$ cat config.mk
export PLATFORM = ihp-sg13g2
export DESIGN_NAME = cgra_top
export DESIGN_NICKNAME = d
export VERILOG_FILES = /design/src/rtl/cgra_pkg.sv /design/src/rtl/cgra_pe.sv /design/src/rtl/cgra_top.sv
export SDC_FILE = /design/constraint.sdc
export NUM_CORES = 1
export LEC_CHECK = 0
export BUFFER_PORTS_ARGS = -buffer_cell sg13g2_buf_2
export CAP_MARGIN = 20
export CORE_ASPECT_RATIO = 1.4
export CORE_MARGIN = 20
export CORE_UTILIZATION = 40
export DETAILED_ROUTE_END_ITERATION = 16
export PLACE_DENSITY = 0.6
export SYNTH_ARGS = -nofsm -noshare
export SYNTH_HDL_FRONTEND = slang
export SYNTH_SLANG_ARGS = --single-unit
$ cat constraint.sdc
create_clock -name clk_in -period 11.25 [get_ports clk_in]
set_clock_uncertainty 0.05 [all_clocks]
set_input_delay 1.6875 -clock clk_in [delete_from_list [all_inputs] [get_ports clk_in]]
set_output_delay 1.6875 -clock clk_in [all_outputs]
set_load 0.01 [all_outputs]
$ cat src/rtl/cgra_pkg.sv
// ---------------------------------------------------------------------------
// cgra_pkg
// Shared definitions for the single-tile CGRA:
//   - datapath width W
//   - configuration register addresses
//   - SRC_A / SRC_B field positions
//   - ALU opcode enum
//   - packed configuration record
//   - operand-select helper
// ---------------------------------------------------------------------------
package cgra_pkg;

  localparam int W      = 16;
  localparam int CFG_AW = 32;
  localparam int CFG_DW = 32;

  // Register addresses. Only addr[15:0] is decoded; 0 means "no write".
  localparam logic [15:0] ADDR_SRC_A   = 16'h0001;
  localparam logic [15:0] ADDR_SRC_B   = 16'h0002;
  localparam logic [15:0] ADDR_CONST   = 16'h0003;
  localparam logic [15:0] ADDR_OP      = 16'h0004;
  localparam logic [15:0] ADDR_OUT_CFG = 16'h0005;

  // Operand-source field layout, shared by SRC_A and SRC_B.
  localparam int SRC_SIDE_LSB  = 0;
  localparam int SRC_SIDE_MSB  = 1;
  localparam int SRC_CONST_BIT = 2;

  // Output-config bit positions.
  localparam int OUT_EN_BIT  = 0;
  localparam int OUT_REG_BIT = 1;

  // Opcodes 13..15 are deliberately absent: they produce a zero result.
  typedef enum logic [3:0] {
    OP_PASS = 4'd0,
    OP_ADD  = 4'd1,
    OP_SUB  = 4'd2,
    OP_MUL  = 4'd3,
    OP_AND  = 4'd4,
    OP_OR   = 4'd5,
    OP_XOR  = 4'd6,
    OP_SHL  = 4'd7,
    OP_SHR  = 4'd8,
    OP_MIN  = 4'd9,
    OP_MAX  = 4'd10,
    OP_EQ   = 4'd11,
    OP_ACC  = 4'd12
  } op_e;

  typedef struct packed {
    logic [2:0]   src_a;
    logic [2:0]   src_b;
    logic [W-1:0] cval;
    logic [3:0]   op;
    logic [1:0]   out_cfg;
  } cfg_t;

  // Pick an operand: either the constant register or one of the side buses.
  function automatic logic [W-1:0] sel_operand(
    input logic [2:0]          sel,
    input logic [3:0][W-1:0]   sides,
    input logic [W-1:0]        cval
  );
    if (sel[SRC_CONST_BIT]) begin
      return cval;
    end
    return sides[sel[SRC_SIDE_MSB:SRC_SIDE_LSB]];
  endfunction

endpackage

$ cat src/rtl/cgra_pe.sv
// ---------------------------------------------------------------------------
// cgra_pe
// Processing element: two operand muxes, a 16-bit ALU, the accumulator
// (ACC) and the optional output register (OREG).
// Ports:
//   clk       in   clock, rising edge
//   rst_n     in   asynchronous active-low reset
//   i_cfg     in   current configuration record
//   i_op_wr   in   high in the cycle an OP register write is presented
//   i_sides   in   side buses S0..S3 (index 0 = S0)
//   o_out     out  tile result routed to the S0 output pads
// ---------------------------------------------------------------------------
module cgra_pe
  import cgra_pkg::*;
(
  input  logic                clk,
  input  logic                rst_n,
  input  cfg_t                i_cfg,
  input  logic                i_op_wr,
  input  logic [3:0][W-1:0]   i_sides,
  output logic [W-1:0]        o_out
);

  logic [W-1:0] w_a;
  logic [W-1:0] w_b;
  logic [W-1:0] w_result;
  logic [W-1:0] r_acc;
  logic [W-1:0] r_oreg;

  assign w_a = sel_operand(i_cfg.src_a, i_sides, i_cfg.cval);
  assign w_b = sel_operand(i_cfg.src_b, i_sides, i_cfg.cval);

  // All arithmetic is evaluated in a 16-bit context, so overflow wraps.
  always_comb begin
    w_result = '0;
    case (i_cfg.op)
      OP_PASS: w_result = w_a;
      OP_ADD:  w_result = w_a + w_b;
      OP_SUB:  w_result = w_a - w_b;
      OP_MUL:  w_result = w_a * w_b;
      OP_AND:  w_result = w_a & w_b;
      OP_OR:   w_result = w_a | w_b;
      OP_XOR:  w_result = w_a ^ w_b;
      OP_SHL:  w_result = w_a << w_b[3:0];
      OP_SHR:  w_result = w_a >> w_b[3:0];
      OP_MIN:  w_result = (w_a < w_b) ? w_a : w_b;
      OP_MAX:  w_result = (w_a > w_b) ? w_a : w_b;
      OP_EQ:   w_result = {{(W-1){1'b0}}, (w_a == w_b)};
      OP_ACC:  w_result = r_acc;            // pre-update value
      default: w_result = '0;
    endcase
  end

  // An OP write clears ACC and takes priority over accumulation, so
  // rewriting OP=12 restarts the sum from zero.
  always_ff @(posedge clk or negedge rst_n) begin
    if (!rst_n) begin
      r_acc <= '0;
    end else if (i_op_wr) begin
      r_acc <= '0;
    end else if (i_cfg.op == OP_ACC) begin
      r_acc <= r_acc + w_a;
    end
  end

  // OREG tracks the result every cycle; it is only visible when selected.
  always_ff @(posedge clk or negedge rst_n) begin
    if (!rst_n) begin
      r_oreg <= '0;
    end else begin
      r_oreg <= w_result;
    end
  end

  always_comb begin
    o_out = '0;
    if (i_cfg.out_cfg[OUT_EN_BIT]) begin
      o_out = i_cfg.out_cfg[OUT_REG_BIT] ? r_oreg : w_result;
    end
  end

endmodule

$ cat src/rtl/cgra_top.sv
// ---------------------------------------------------------------------------
// cgra_top
// Chip-level top of a one-tile CGRA. Holds the write-only configuration
// register file, packs the side pads into 16-bit buses (T0 = MSB), unpacks
// the tile result onto the S0 output pads and stubs out JTAG.
// Ports:
//   clk_in                  in   sole clock
//   reset_in                in   asynchronous active-low reset
//   config_addr_in[31:0]    in   config address, [15:0] decoded, 0 = no-op
//   config_data_in[31:0]    in   config write data
//   pad_S{0..3}_T{0..15}_in in   side input pads
//   pad_S0_T{0..15}_out     out  S0 output pads
//   tdi, tms, tck, trst_n   in   JTAG, unused
//   tdo                     out  JTAG, tied low
// ---------------------------------------------------------------------------
module cgra_top
  import cgra_pkg::*;
(
  input  logic              clk_in,
  input  logic              reset_in,
  input  logic [CFG_AW-1:0] config_addr_in,
  input  logic [CFG_DW-1:0] config_data_in,
  input  logic pad_S0_T0_in,  pad_S0_T1_in,  pad_S0_T2_in,  pad_S0_T3_in,
               pad_S0_T4_in,  pad_S0_T5_in,  pad_S0_T6_in,  pad_S0_T7_in,
               pad_S0_T8_in,  pad_S0_T9_in,  pad_S0_T10_in, pad_S0_T11_in,
               pad_S0_T12_in, pad_S0_T13_in, pad_S0_T14_in, pad_S0_T15_in,
  input  logic pad_S1_T0_in,  pad_S1_T1_in,  pad_S1_T2_in,  pad_S1_T3_in,
               pad_S1_T4_in,  pad_S1_T5_in,  pad_S1_T6_in,  pad_S1_T7_in,
               pad_S1_T8_in,  pad_S1_T9_in,  pad_S1_T10_in, pad_S1_T11_in,
               pad_S1_T12_in, pad_S1_T13_in, pad_S1_T14_in, pad_S1_T15_in,
  input  logic pad_S2_T0_in,  pad_S2_T1_in,  pad_S2_T2_in,  pad_S2_T3_in,
               pad_S2_T4_in,  pad_S2_T5_in,  pad_S2_T6_in,  pad_S2_T7_in,
               pad_S2_T8_in,  pad_S2_T9_in,  pad_S2_T10_in, pad_S2_T11_in,
               pad_S2_T12_in, pad_S2_T13_in, pad_S2_T14_in, pad_S2_T15_in,
  input  logic pad_S3_T0_in,  pad_S3_T1_in,  pad_S3_T2_in,  pad_S3_T3_in,
               pad_S3_T4_in,  pad_S3_T5_in,  pad_S3_T6_in,  pad_S3_T7_in,
               pad_S3_T8_in,  pad_S3_T9_in,  pad_S3_T10_in, pad_S3_T11_in,
               pad_S3_T12_in, pad_S3_T13_in, pad_S3_T14_in, pad_S3_T15_in,
  output logic pad_S0_T0_out,  pad_S0_T1_out,  pad_S0_T2_out,  pad_S0_T3_out,
               pad_S0_T4_out,  pad_S0_T5_out,  pad_S0_T6_out,  pad_S0_T7_out,
               pad_S0_T8_out,  pad_S0_T9_out,  pad_S0_T10_out, pad_S0_T11_out,
               pad_S0_T12_out, pad_S0_T13_out, pad_S0_T14_out, pad_S0_T15_out,
  input  logic tdi,
  input  logic tms,
  input  logic tck,
  input  logic trst_n,
  output logic tdo
);

  logic [15:0]        w_addr;
  logic               w_op_wr;
  cfg_t               r_cfg;
  logic [3:0][W-1:0]  w_sides;
  logic [W-1:0]       w_out;
  logic               w_unused;

  // Pad T0 is the MSB of each side word.
  assign w_sides[0] = {pad_S0_T0_in,  pad_S0_T1_in,  pad_S0_T2_in,  pad_S0_T3_in,
                       pad_S0_T4_in,  pad_S0_T5_in,  pad_S0_T6_in,  pad_S0_T7_in,
                       pad_S0_T8_in,  pad_S0_T9_in,  pad_S0_T10_in, pad_S0_T11_in,
                       pad_S0_T12_in, pad_S0_T13_in, pad_S0_T14_in, pad_S0_T15_in};
  assign w_sides[1] = {pad_S1_T0_in,  pad_S1_T1_in,  pad_S1_T2_in,  pad_S1_T3_in,
                       pad_S1_T4_in,  pad_S1_T5_in,  pad_S1_T6_in,  pad_S1_T7_in,
                       pad_S1_T8_in,  pad_S1_T9_in,  pad_S1_T10_in, pad_S1_T11_in,
                       pad_S1_T12_in, pad_S1_T13_in, pad_S1_T14_in, pad_S1_T15_in};
  assign w_sides[2] = {pad_S2_T0_in,  pad_S2_T1_in,  pad_S2_T2_in,  pad_S2_T3_in,
                       pad_S2_T4_in,  pad_S2_T5_in,  pad_S2_T6_in,  pad_S2_T7_in,
                       pad_S2_T8_in,  pad_S2_T9_in,  pad_S2_T10_in, pad_S2_T11_in,
                       pad_S2_T12_in, pad_S2_T13_in, pad_S2_T14_in, pad_S2_T15_in};
  assign w_sides[3] = {pad_S3_T0_in,  pad_S3_T1_in,  pad_S3_T2_in,  pad_S3_T3_in,
                       pad_S3_T4_in,  pad_S3_T5_in,  pad_S3_T6_in,  pad_S3_T7_in,
                       pad_S3_T8_in,  pad_S3_T9_in,  pad_S3_T10_in, pad_S3_T11_in,
                       pad_S3_T12_in, pad_S3_T13_in, pad_S3_T14_in, pad_S3_T15_in};

  assign {pad_S0_T0_out,  pad_S0_T1_out,  pad_S0_T2_out,  pad_S0_T3_out,
          pad_S0_T4_out,  pad_S0_T5_out,  pad_S0_T6_out,  pad_S0_T7_out,
          pad_S0_T8_out,  pad_S0_T9_out,  pad_S0_T10_out, pad_S0_T11_out,
          pad_S0_T12_out, pad_S0_T13_out, pad_S0_T14_out, pad_S0_T15_out} = w_out;

  assign tdo = 1'b0;

  // JTAG and the undecoded upper address/data halves have no function.
  assign w_unused = ^{tdi, tms, tck, trst_n,
                      config_addr_in[CFG_AW-1:16], config_data_in[CFG_DW-1:16]};

  assign w_addr  = config_addr_in[15:0];
  assign w_op_wr = (w_addr == ADDR_OP);

  // Address 0 and unknown addresses fall through to the default arm.
  always_ff @(posedge clk_in or negedge reset_in) begin
    if (!reset_in) begin
      r_cfg <= '0;
    end else begin
      case (w_addr)
        ADDR_SRC_A:   r_cfg.src_a   <= config_data_in[2:0];
        ADDR_SRC_B:   r_cfg.src_b   <= config_data_in[2:0];
        ADDR_CONST:   r_cfg.cval    <= config_data_in[W-1:0];
        ADDR_OP:      r_cfg.op      <= config_data_in[3:0];
        ADDR_OUT_CFG: r_cfg.out_cfg <= config_data_in[1:0];
        default: ;
      endcase
    end
  end

  cgra_pe u_pe (
    .clk     (clk_in),
    .rst_n   (reset_in),
    .i_cfg   (r_cfg),
    .i_op_wr (w_op_wr),
    .i_sides (w_sides),
    .o_out   (w_out)
  );

endmodule

# --- After elaboration in Yosys (flattened, before gate mapping) ---
# Cells that the tools add are included.
word_totals:
  regBits: 60
  inputBits: 134
  output_inout_bits: 17
  word_cells: 57
classes:
  n_addsub: 3
  multipliers: 1
  magnitude_cmp: 4
  eq_ne: 18
  shift: 2
  muxes: 17
  bitwise: 3
  n_reduce_logical: 2
op_table:
  columns: ["op", "n"]
  rows:
  - ["case mux 16 bit (13 select lines)", 1]
  - ["two-way mux 16 bit", 12]
  - ["binary-select mux 16 bit (select 2 bit)", 2]
  - ["adder 16 bit", 2]
  - ["== test 16 x 2 -> 1 bit (second input constant)", 2]
  - ["== test 16 x 3 -> 1 bit (second input constant)", 2]
  - ["== test 4 bit (second input constant)", 5]
  - ["bitwise AND 16 bit", 1]
  - ["== test 16 x 1 -> 1 bit (second input constant)", 1]
  - ["== test 16 bit", 1]
  - ["== test 4 x 3 -> 1 bit (second input constant)", 4]
  - ["> comparator 16 bit", 1]
  - ["< comparator 16 bit", 1]
  - ["multiplier 16 x 16 -> 16 bit", 1]
  - ["bitwise OR 16 bit", 1]
  - ["left shift 16 x 4 -> 16 bit", 1]
  - [">> shifter 16 x 4 -> 16 bit", 1]
  - ["subtractor 16 bit", 1]
  - ["XOR 16 bit", 1]
  - ["== test 4 x 2 -> 1 bit (second input constant)", 2]
  - ["< comparator 2 x 3 -> 1 bit (second input constant)", 2]
  - ["== test 4 x 1 -> 1 bit (second input constant)", 1]
  - ["zero test 4 bit", 1]
  - ["two-way mux 1 bit", 2]
  - ["nonzero test 2 bit", 1]

# --- Longest topological paths before layout ---
# Gate-level depths: netlist (run 1).
depth:
  ltp_word: 8
  depth_mapped: 27
  mapped_depth_nobuf: 19

# --- Cells and area by module ---
# Synthesis (run 1) repeated with hierarchy kept, for this count alone.
hier_totals:
  cells_unflattened: 2253
  area_unflattened_um2: 25833.3
by_module_without_submodules:
  columns: ["module", "instances", "cells_per_inst", "area_per_inst_um2", "seq_area_each_um2"]
  rows:
  - ["cgra_pe", 1, 2175, 23663.3, 1567.6]
  - ["cgra_top", 1, 78, 2170.0, 1371.7]

# --- Least setup slack after synthesis (run 1) ---
# No wires, ideal clock.
synth_timing:
  path_type: "input to output"
  startpoint: "input port pad_S3_T10_in"
  endpoint: "output port pad_S0_T1_out"
  arrival_time_ps: 4426
  setup_slack_ps: 5086
  path_stages: 23
  path_buffers: 4
  cell_sequence: "mux4_1 -> o21ai_1 -> buf_4 -> or3_1 -> buf_2 -> xnor2_1 -> a22oi_1 -> a21o_1 -> and4_1 -> buf_2 -> xnor2_1 -> xor2_1 -> nand3b_1 -> a21o_1 -> buf_4 -> a221oi_1 -> o21ai_1 -> o21ai_1 -> a21oi_2 -> o21ai_1 -> mux2_1 -> and2_2 -> a21oi_2"
synth_between:
  elab_chain_cells: 8
  elab_cells_between_ends: 18
synth_lines:
  columns: ["item", "line_no", "rtl"]
  rows:
  - ["start: declaration", "cgra_top.sv:37", "pad_S3_T8_in, pad_S3_T9_in, pad_S3_T10_in, pad_S3_T11_in,"]
  - ["branches (longest 5 deep; another with multiplier 16 x 16 -> 16 bit)", null, null]
  - ["case mux 16 bit (13 select lines) (*)", "cgra_pe.sv:36", "case (i_cfg.op)"]
  - ["two-way mux 16 bit (*)", "cgra_pe.sv:78", "o_out = i_cfg.out_cfg[OUT_REG_BIT] ? r_oreg : w_result;"]
  - ["two-way mux 16 bit (*)", "cgra_pe.sv:77", "if (i_cfg.out_cfg[OUT_EN_BIT]) begin"]
  - ["end: declaration", "cgra_top.sv:39", "output logic pad_S0_T0_out, pad_S0_T1_out, pad_S0_T2_out, pad_S0_T3_out,"]
# Mark *: on every way between the ends. The select of a mux whose other input is x is not followed.

# --- Worst setup path in the final report (run 1) ---
layout_timing:
  startpoint: "input port pad_S2_T12_in"
  endpoint: "output port pad_S0_T0_out"
layout_between:
  elab_chain_cells: 8
  elab_cells_between_ends: 18
layout_lines:
  columns: ["item", "line_no", "rtl"]
  rows:
  - ["start: declaration", "cgra_top.sv:34", "pad_S2_T12_in, pad_S2_T13_in, pad_S2_T14_in, pad_S2_T15_in,"]
  - ["branches (longest 5 deep; another with multiplier 16 x 16 -> 16 bit)", null, null]
  - ["case mux 16 bit (13 select lines) (*)", "cgra_pe.sv:36", null]
  - ["two-way mux 16 bit (*)", "cgra_pe.sv:78", null]
  - ["two-way mux 16 bit (*)", "cgra_pe.sv:77", null]
  - ["end: declaration", "cgra_top.sv:39", null]
# Marked as above.

==> results of run 1 <==
[how the worst max path moves through the flow]
stage / start / cells after the start / slack (ps) / to
2_1_floorplan: pad_S3_T10_in / 23 / 5090 / pad_S0_T1_out
3_3_place_gp: pad_S3_T9_in / 21 / 3670 / pad_S0_T0_out
3_5_place_dp: pad_S3_T12_in / 21 / 3580 / pad_S0_T0_out
4_1_cts: pad_S3_T12_in / 21 / 3560 / pad_S0_T0_out
5_1_grt: pad_S2_T13_in / 25 / 3100 / pad_S0_T4_out
6_report: pad_S2_T12_in / 21 / 3470 / pad_S0_T0_out
[worst max-delay path, cell delays in order]
cell	delay (ps)
buf_2	70
mux2_1	140
a221oi_1	610
nor2_1	240
o21ai_1	250
a22oi_1	150
o21ai_1	170
nand3_1	310
xor2_1	170
xnor2_1	120
xnor2_1	270
xor2_1	200
xnor2_1	120
xnor2_1	260
a21oi_1	120
o21ai_1	160
mux2_1	240
a221oi_1	410
and2_1	190
a21oi_2	60
buf_2	90
[cells in the final DEF, fill, tap and decap left out, drive strengths merged]
cell and instances:
nor2 328, buf 288, o21ai 244, nand2 234, xnor2 193, a21oi 158
nor3 99, mux2 68, nand2b 62, a22oi 61, dfrbpq 60, nand3 59
a221oi 55, and2 53, xor2 51, inv 50, a21o 45, or2 28
mux4 26, nor4 26, nor2b 20, or3 19, nand4 16, nand3b 13
or4 8, and4 7, and3 7, tielo 1
[layout make-up]
cell class                      instances  area, um^2  area share, %
Clock inverter                          4       21.77        0.08372
Tie cell                                1       7.258        0.02791
Inverter                               46       257.6         0.9907
Timing Repair Buffer                  271        2172          8.351
Multi-Input combinational cell       1880       19840          76.28
Clock buffer                           17       771.1          2.965
Sequential cell                        60        2939          11.30
[sequential cells by signal, summed over array words and instances (netlist names)]
register and flops:
r_cfg 28, u_pe.r_acc 16, u_pe.r_oreg 16
[per-stage QoR]
stage               setup slack (ps)  cell area, um^2
floorplan                       5086            25680
global placement                3667            25210
detailed placement              3579            25210
CTS                             3562            26010
global route                    3101            26010
finish                          3473            26010
[power by group through the flow]
stage | combinational, mW | sequential (mW) | clock, mW
6_report | 0.0317 | 0.283 | 0.305
3_3_place_gp | 0.0306 | 0.285 | 0
2_1_floorplan | 0.0119 | 0.285 | 0
3_5_place_dp | 0.0314 | 0.285 | 0
4_1_cts | 0.0314 | 0.283 | 0.311
5_1_grt | 0.0340 | 0.283 | 0.322
[metal layers]
layer | vias up | global-route usage (%) | wire length [um]
Metal5 | - | 0 | 231
Metal4 | 44 | 2.033 | 10370
Metal3 | 1137 | 16.36 | 31040
Metal2 | 7697 | 28.79 | 34860
Metal1 | 7817 | - | -
[cells by family (layout without fill, tap and decap cells)]
logic type                after synthesis  after routing  synth area share [%]
DFF                                    60             60                 11.45
xor gates and xnor gates              244            244                 13.79
muxes                                  94             94                 8.664
AOI/OAI and AO/OA                     563            563                 22.27
buffers and inverters                 308            338                 11.27
and+or+nand+nor                       979            979                 32.52
other                                   1              1               0.02827
==> metrics.txt, run 1 <==
Clock Path Buffers=2; failing checks=max-fanout violations; # setup viols final=0; RSZ-0062 raised after global routing=no; Residual DRC=0; gr ovfl total=0; Root Driver=buf_16; drt first pass iters=5; area of the die=0.08635 mm^2; post-synth cell types=43; number of diodes=0; Hold Fails Final Rpt=0; vias=16,700; site row count=78; CTS tree=built; final hold slack=279.7 ps; hold path cells=1; RR Endpoint=u_pe.r_oreg[13]; core area=0.06298 mm^2; Worst Reg-to-Reg Cells=22; Area Overhead vs Synth=1.279%; Gate power share=5.1%; # IOs=151; Worst setup SP type=input port; Worst Hold Class=register to register; 1st-iter DRT viols=1,612; maximum vdd ir drop=0.001903 V; internal power=0.5172 mW; period utilization=69.13%; number of global-route vias before repair=15,260; Critical Path RT=9510 ps; Inst Count DP=2,258; antenna violations before repair=0; reg2reg setup slack=6290 ps; status=complete, but fails checks; post-synthesis sequential area ratio=11.45%; fin. max-slew vios=0; fillers=4,126; switching power=0.1002 mW; number of setup buffers added after CTS=0; Final min period=7777 ps; CTS sink cnt=60; Switching Fraction=16.16%; Worst-Margin Slew=799.9 ps; WL/cell=33.57 um; max frequency=128.6 MHz; largest fanout on the critical path=8; post-route ant nets=0; synth warn=1; Synth top cells by count=319 x nor2_1, 244 x o21ai_1, 233 x nand2_1, 193 x xnor2_1, 171 x buf_1; Tap Cells=0; classification of the worst setup path=input port to primary output; top cell type's share of synthesized area=11.45%; Top FF cell, synth=dfrbpq_1; chip width=254.1 um; worst skew pair latency=220 ps; Synth area leader=dfrbpq_1; Mapped Cells=2,249; # Max-Cap Violations=0; Setup TNS=0 ps; global-route wire length before repair=112,300 um; leakage power=2399 nW; pwr/cell area=23.83 mW/mm^2; share of cells above drive strength 1=7.459%; Net Count, Synth=2,383; RR Startpoint=r_cfg[25]; slew margin rel.=68.10%; synthesized area per cell=11.42 um^2; Starting Density=40.77%; Vias/cell=7.326; gr usage total=11.41%; PostCTS Resize Cnt=0; Clk pwr share=49.2%; clk slew on worst S/H paths=20 ps; Die Y=339.8 um; depth of the CTS H-tree=4; critical path capture point type=primary output; Post-Syn Area=0.02568 mm^2; top-count cell post-synth=nor2_1; Reg power frac=45.7%; WHS Endpoint=r_cfg[21]; cts bufs inserted=17; Layout Utilization=41.29%; Port Buffers=113; top post-synthesis cells by area=dfrbpq_1 11%, xnor2_1 11%, nor2_1 9.0%; pins over their fanout limit=1; CTS Hold Bufs=0; hpwl dp=63,870 um; Yosys reg bits=60; fin nets=2,411; Worst Path Arrival=6040 ps; gpl congestion=0.6298; hold wc startpoint=r_cfg[21]; overall routed net length=76,510 um; largest net degree at the start of global routing=17; Non-Filler Instances=2,279; Power, Total=0.6198 mW
No activity file was read; power rests on OpenSTA's default activity.
==> run 2: changes to the inputs <==
--- a/config.mk
+++ b/config.mk
@@ -11,7 +11,7 @@
 export CORE_MARGIN = 20
 export CORE_UTILIZATION = 40
 export DETAILED_ROUTE_END_ITERATION = 16
-export PLACE_DENSITY = 0.6
+export PLACE_DENSITY = 0.62
 export SYNTH_ARGS = -nofsm -noshare
 export SYNTH_HDL_FRONTEND = slang
 export SYNTH_SLANG_ARGS = --single-unit
==> constraint.sdc (replaced) <==
create_clock -name clk_in -period 6.41 [get_ports clk_in]
set_clock_uncertainty 0.05 [all_clocks]
set_input_delay 0.9615 -clock clk_in [delete_from_list [all_inputs] [get_ports clk_in]]
set_output_delay 0.9615 -clock clk_in [all_outputs]
set_load 0.01 [all_outputs]
==> run 2 against run 1 <==
The run still ends with max-fanout violations unresolved. Critical path depth increased by 1. Critical endpoint unchanged. Count of clock-buffer cells in the layout unchanged. Worst setup slack got worse by 3100 ps.
==> metrics.txt, run 2 (same netlist as run 1, synthesis figures left out) <==
number of setup buffers added after CTS=0; Die Y=339.8 um; Critical Path RT=5400 ps; CP max-delay cell=a221oi_1; Hold Fails Final Rpt=0; Setup TNS=0 ps; PostCTS Resize Cnt=0; gr usage total=11.39%; Residual DRC=0; leakage power=2379 nW; critical path capture point type=primary output; number of global-route vias before repair=15,240; Worst Path Arrival=5060 ps; hold path cells=1; Clock Path Buffers=2; vias=16,610; share of cells above drive strength 1=7.672%; WHS Endpoint=r_cfg[21]; biggest regs=r_cfg (28), u_pe.r_acc (16), u_pe.r_oreg (16); fin. max-slew vios=0; reg2reg setup slack=1660 ps; Vias/cell=7.241; Final min period=6070 ps; period utilization=94.69%; Port Buffers=113; cts bufs inserted=17; Root Driver=buf_16; hpwl dp=63,880 um; status=complete, but fails checks; largest fanout on the critical path=8; hold wc startpoint=r_cfg[21]; CTS sink cnt=60; Crit path top cell by count=xnor2_1; Worst Reg-to-Reg Cells=16; # setup viols final=0; max frequency=164.8 MHz; CTS tree=built; pins over their fanout limit=1; drt first pass iters=5; most flop-heavy register=r_cfg; worst skew pair latency=230 ps; Tap Cells=0; cells along the critical path=buf_2 > mux2_1 > a221oi_1 > nor2_1 > o21ai_1 > a22oi_1 > or3_1 > nand3_1 > buf_1 > xor2_1 > xnor2_1 > xnor2_1 > xor2_1 > xnor2_1 > xnor2_1 > a21oi_1 > o21ai_1 > mux2_1 > a221oi_1 > and2_1 > a21oi_2 > buf_2; # Max-Cap Violations=0; gr ovfl total=0; classification of the worst setup path=input port to primary output; RR Startpoint=r_cfg[25]; fin nets=2,426; Worst-Margin Slew=672.0 ps; core area=0.06298 mm^2; slew margin rel.=73.20%; # IOs=151; pwr/cell area=41.86 mW/mm^2; Starting Density=40.77%; chip width=254.1 um; maximum vdd ir drop=0.0008626 V; number of diodes=0; post-route ant nets=0; clk slew on worst S/H paths=20 ps; antenna violations before repair=0; Worst Hold Class=register to register; 1st-iter DRT viols=1,354; RSZ-0062 raised after global routing=no; global-route wire length before repair=112,000 um; gpl congestion=0.6326; CTS Hold Bufs=0; Largest register FFs=28; largest net degree at the start of global routing=17; WL/cell=33.34 um; overall routed net length=76,470 um; Worst setup SP type=input port; depth of the CTS H-tree=4; most frequent cells in the layout=319 x nor2_1, 244 x o21ai_1, 233 x nand2_1; Power, Total=1.094 mW; failing checks=max-fanout violations; area of the die=0.08635 mm^2; Critical Path Max Stage Delay=560 ps; Area Overhead vs Synth=1.745%; commonest non-fill, non-tap cell in the layout=nor2_1; RR Endpoint=u_pe.r_oreg[15]; site row count=78
-- run 2: critical path, delay by kind of cell --
kind | cells | cell delay (ps)
AO/OA/AOI/OAI | 7 | 1710
XOR/XNOR | 6 | 1050
buffers and inverters | 3 | 310
multiplexers | 2 | 400
AND/OR/NAND/NOR | 4 | 640
-- run 2: stage by stage --
step,hold WS (ps),util [%],instance area [um^2],instances,setup slack [ps]
after CTS,281.5,41.48,26130,2294,422.2
after floorplan,254.7,-,25680,2249,1698
after global placement,268.9,40.22,25330,2273,459.3
after global routing,291.3,41.48,26130,2294,31.96
final,278.9,41.48,26130,2294,340.3
after detailed placement,274.4,40.22,25330,2273,429.6
-- run 2: layer usage --
metal,vias up,track usage (%),wire length (um)
Metal2,7578,28.30,34430
Metal3,1146,16.13,30320
Metal1,7847,-,-
Metal5,-,0.01590,307
Metal4,40,2.684,11410
-- run 2: layout make-up --
cell class / instances / area, um^2
fill: 4173 / 36850
multi-input combinational: 1880 / 19840
sequential: 60 / 2939
timing repair buffer: 286 / 2292
clock buffer: 17 / 771.1
inverter: 46 / 257.6
clock inverter: 4 / 21.77
tie: 1 / 7.258
-- run 2: how the worst max path moves through the flow --
stage                        startpoint             to  slack (ps)  cells past startpoint
after CTS                 pad_S3_T12_in  pad_S0_T0_out         420                     22
final                     pad_S3_T12_in  pad_S0_T0_out         340                     22
after detailed placement  pad_S3_T12_in  pad_S0_T0_out         430                     22
after floorplan           pad_S3_T10_in  pad_S0_T1_out        1700                     23
after global routing      pad_S3_T12_in  pad_S0_T0_out          30                     22
after global placement    pad_S3_T12_in  pad_S0_T0_out         460                     22
-- run 2: power by group --
group,switching (mW),internal [mW],total (mW)
sequential,0.000162,0.497,0.497
clock,0.156,0.384,0.541
combinational,0.0274,0.0278,0.0555
total,0.183,0.908,1.09
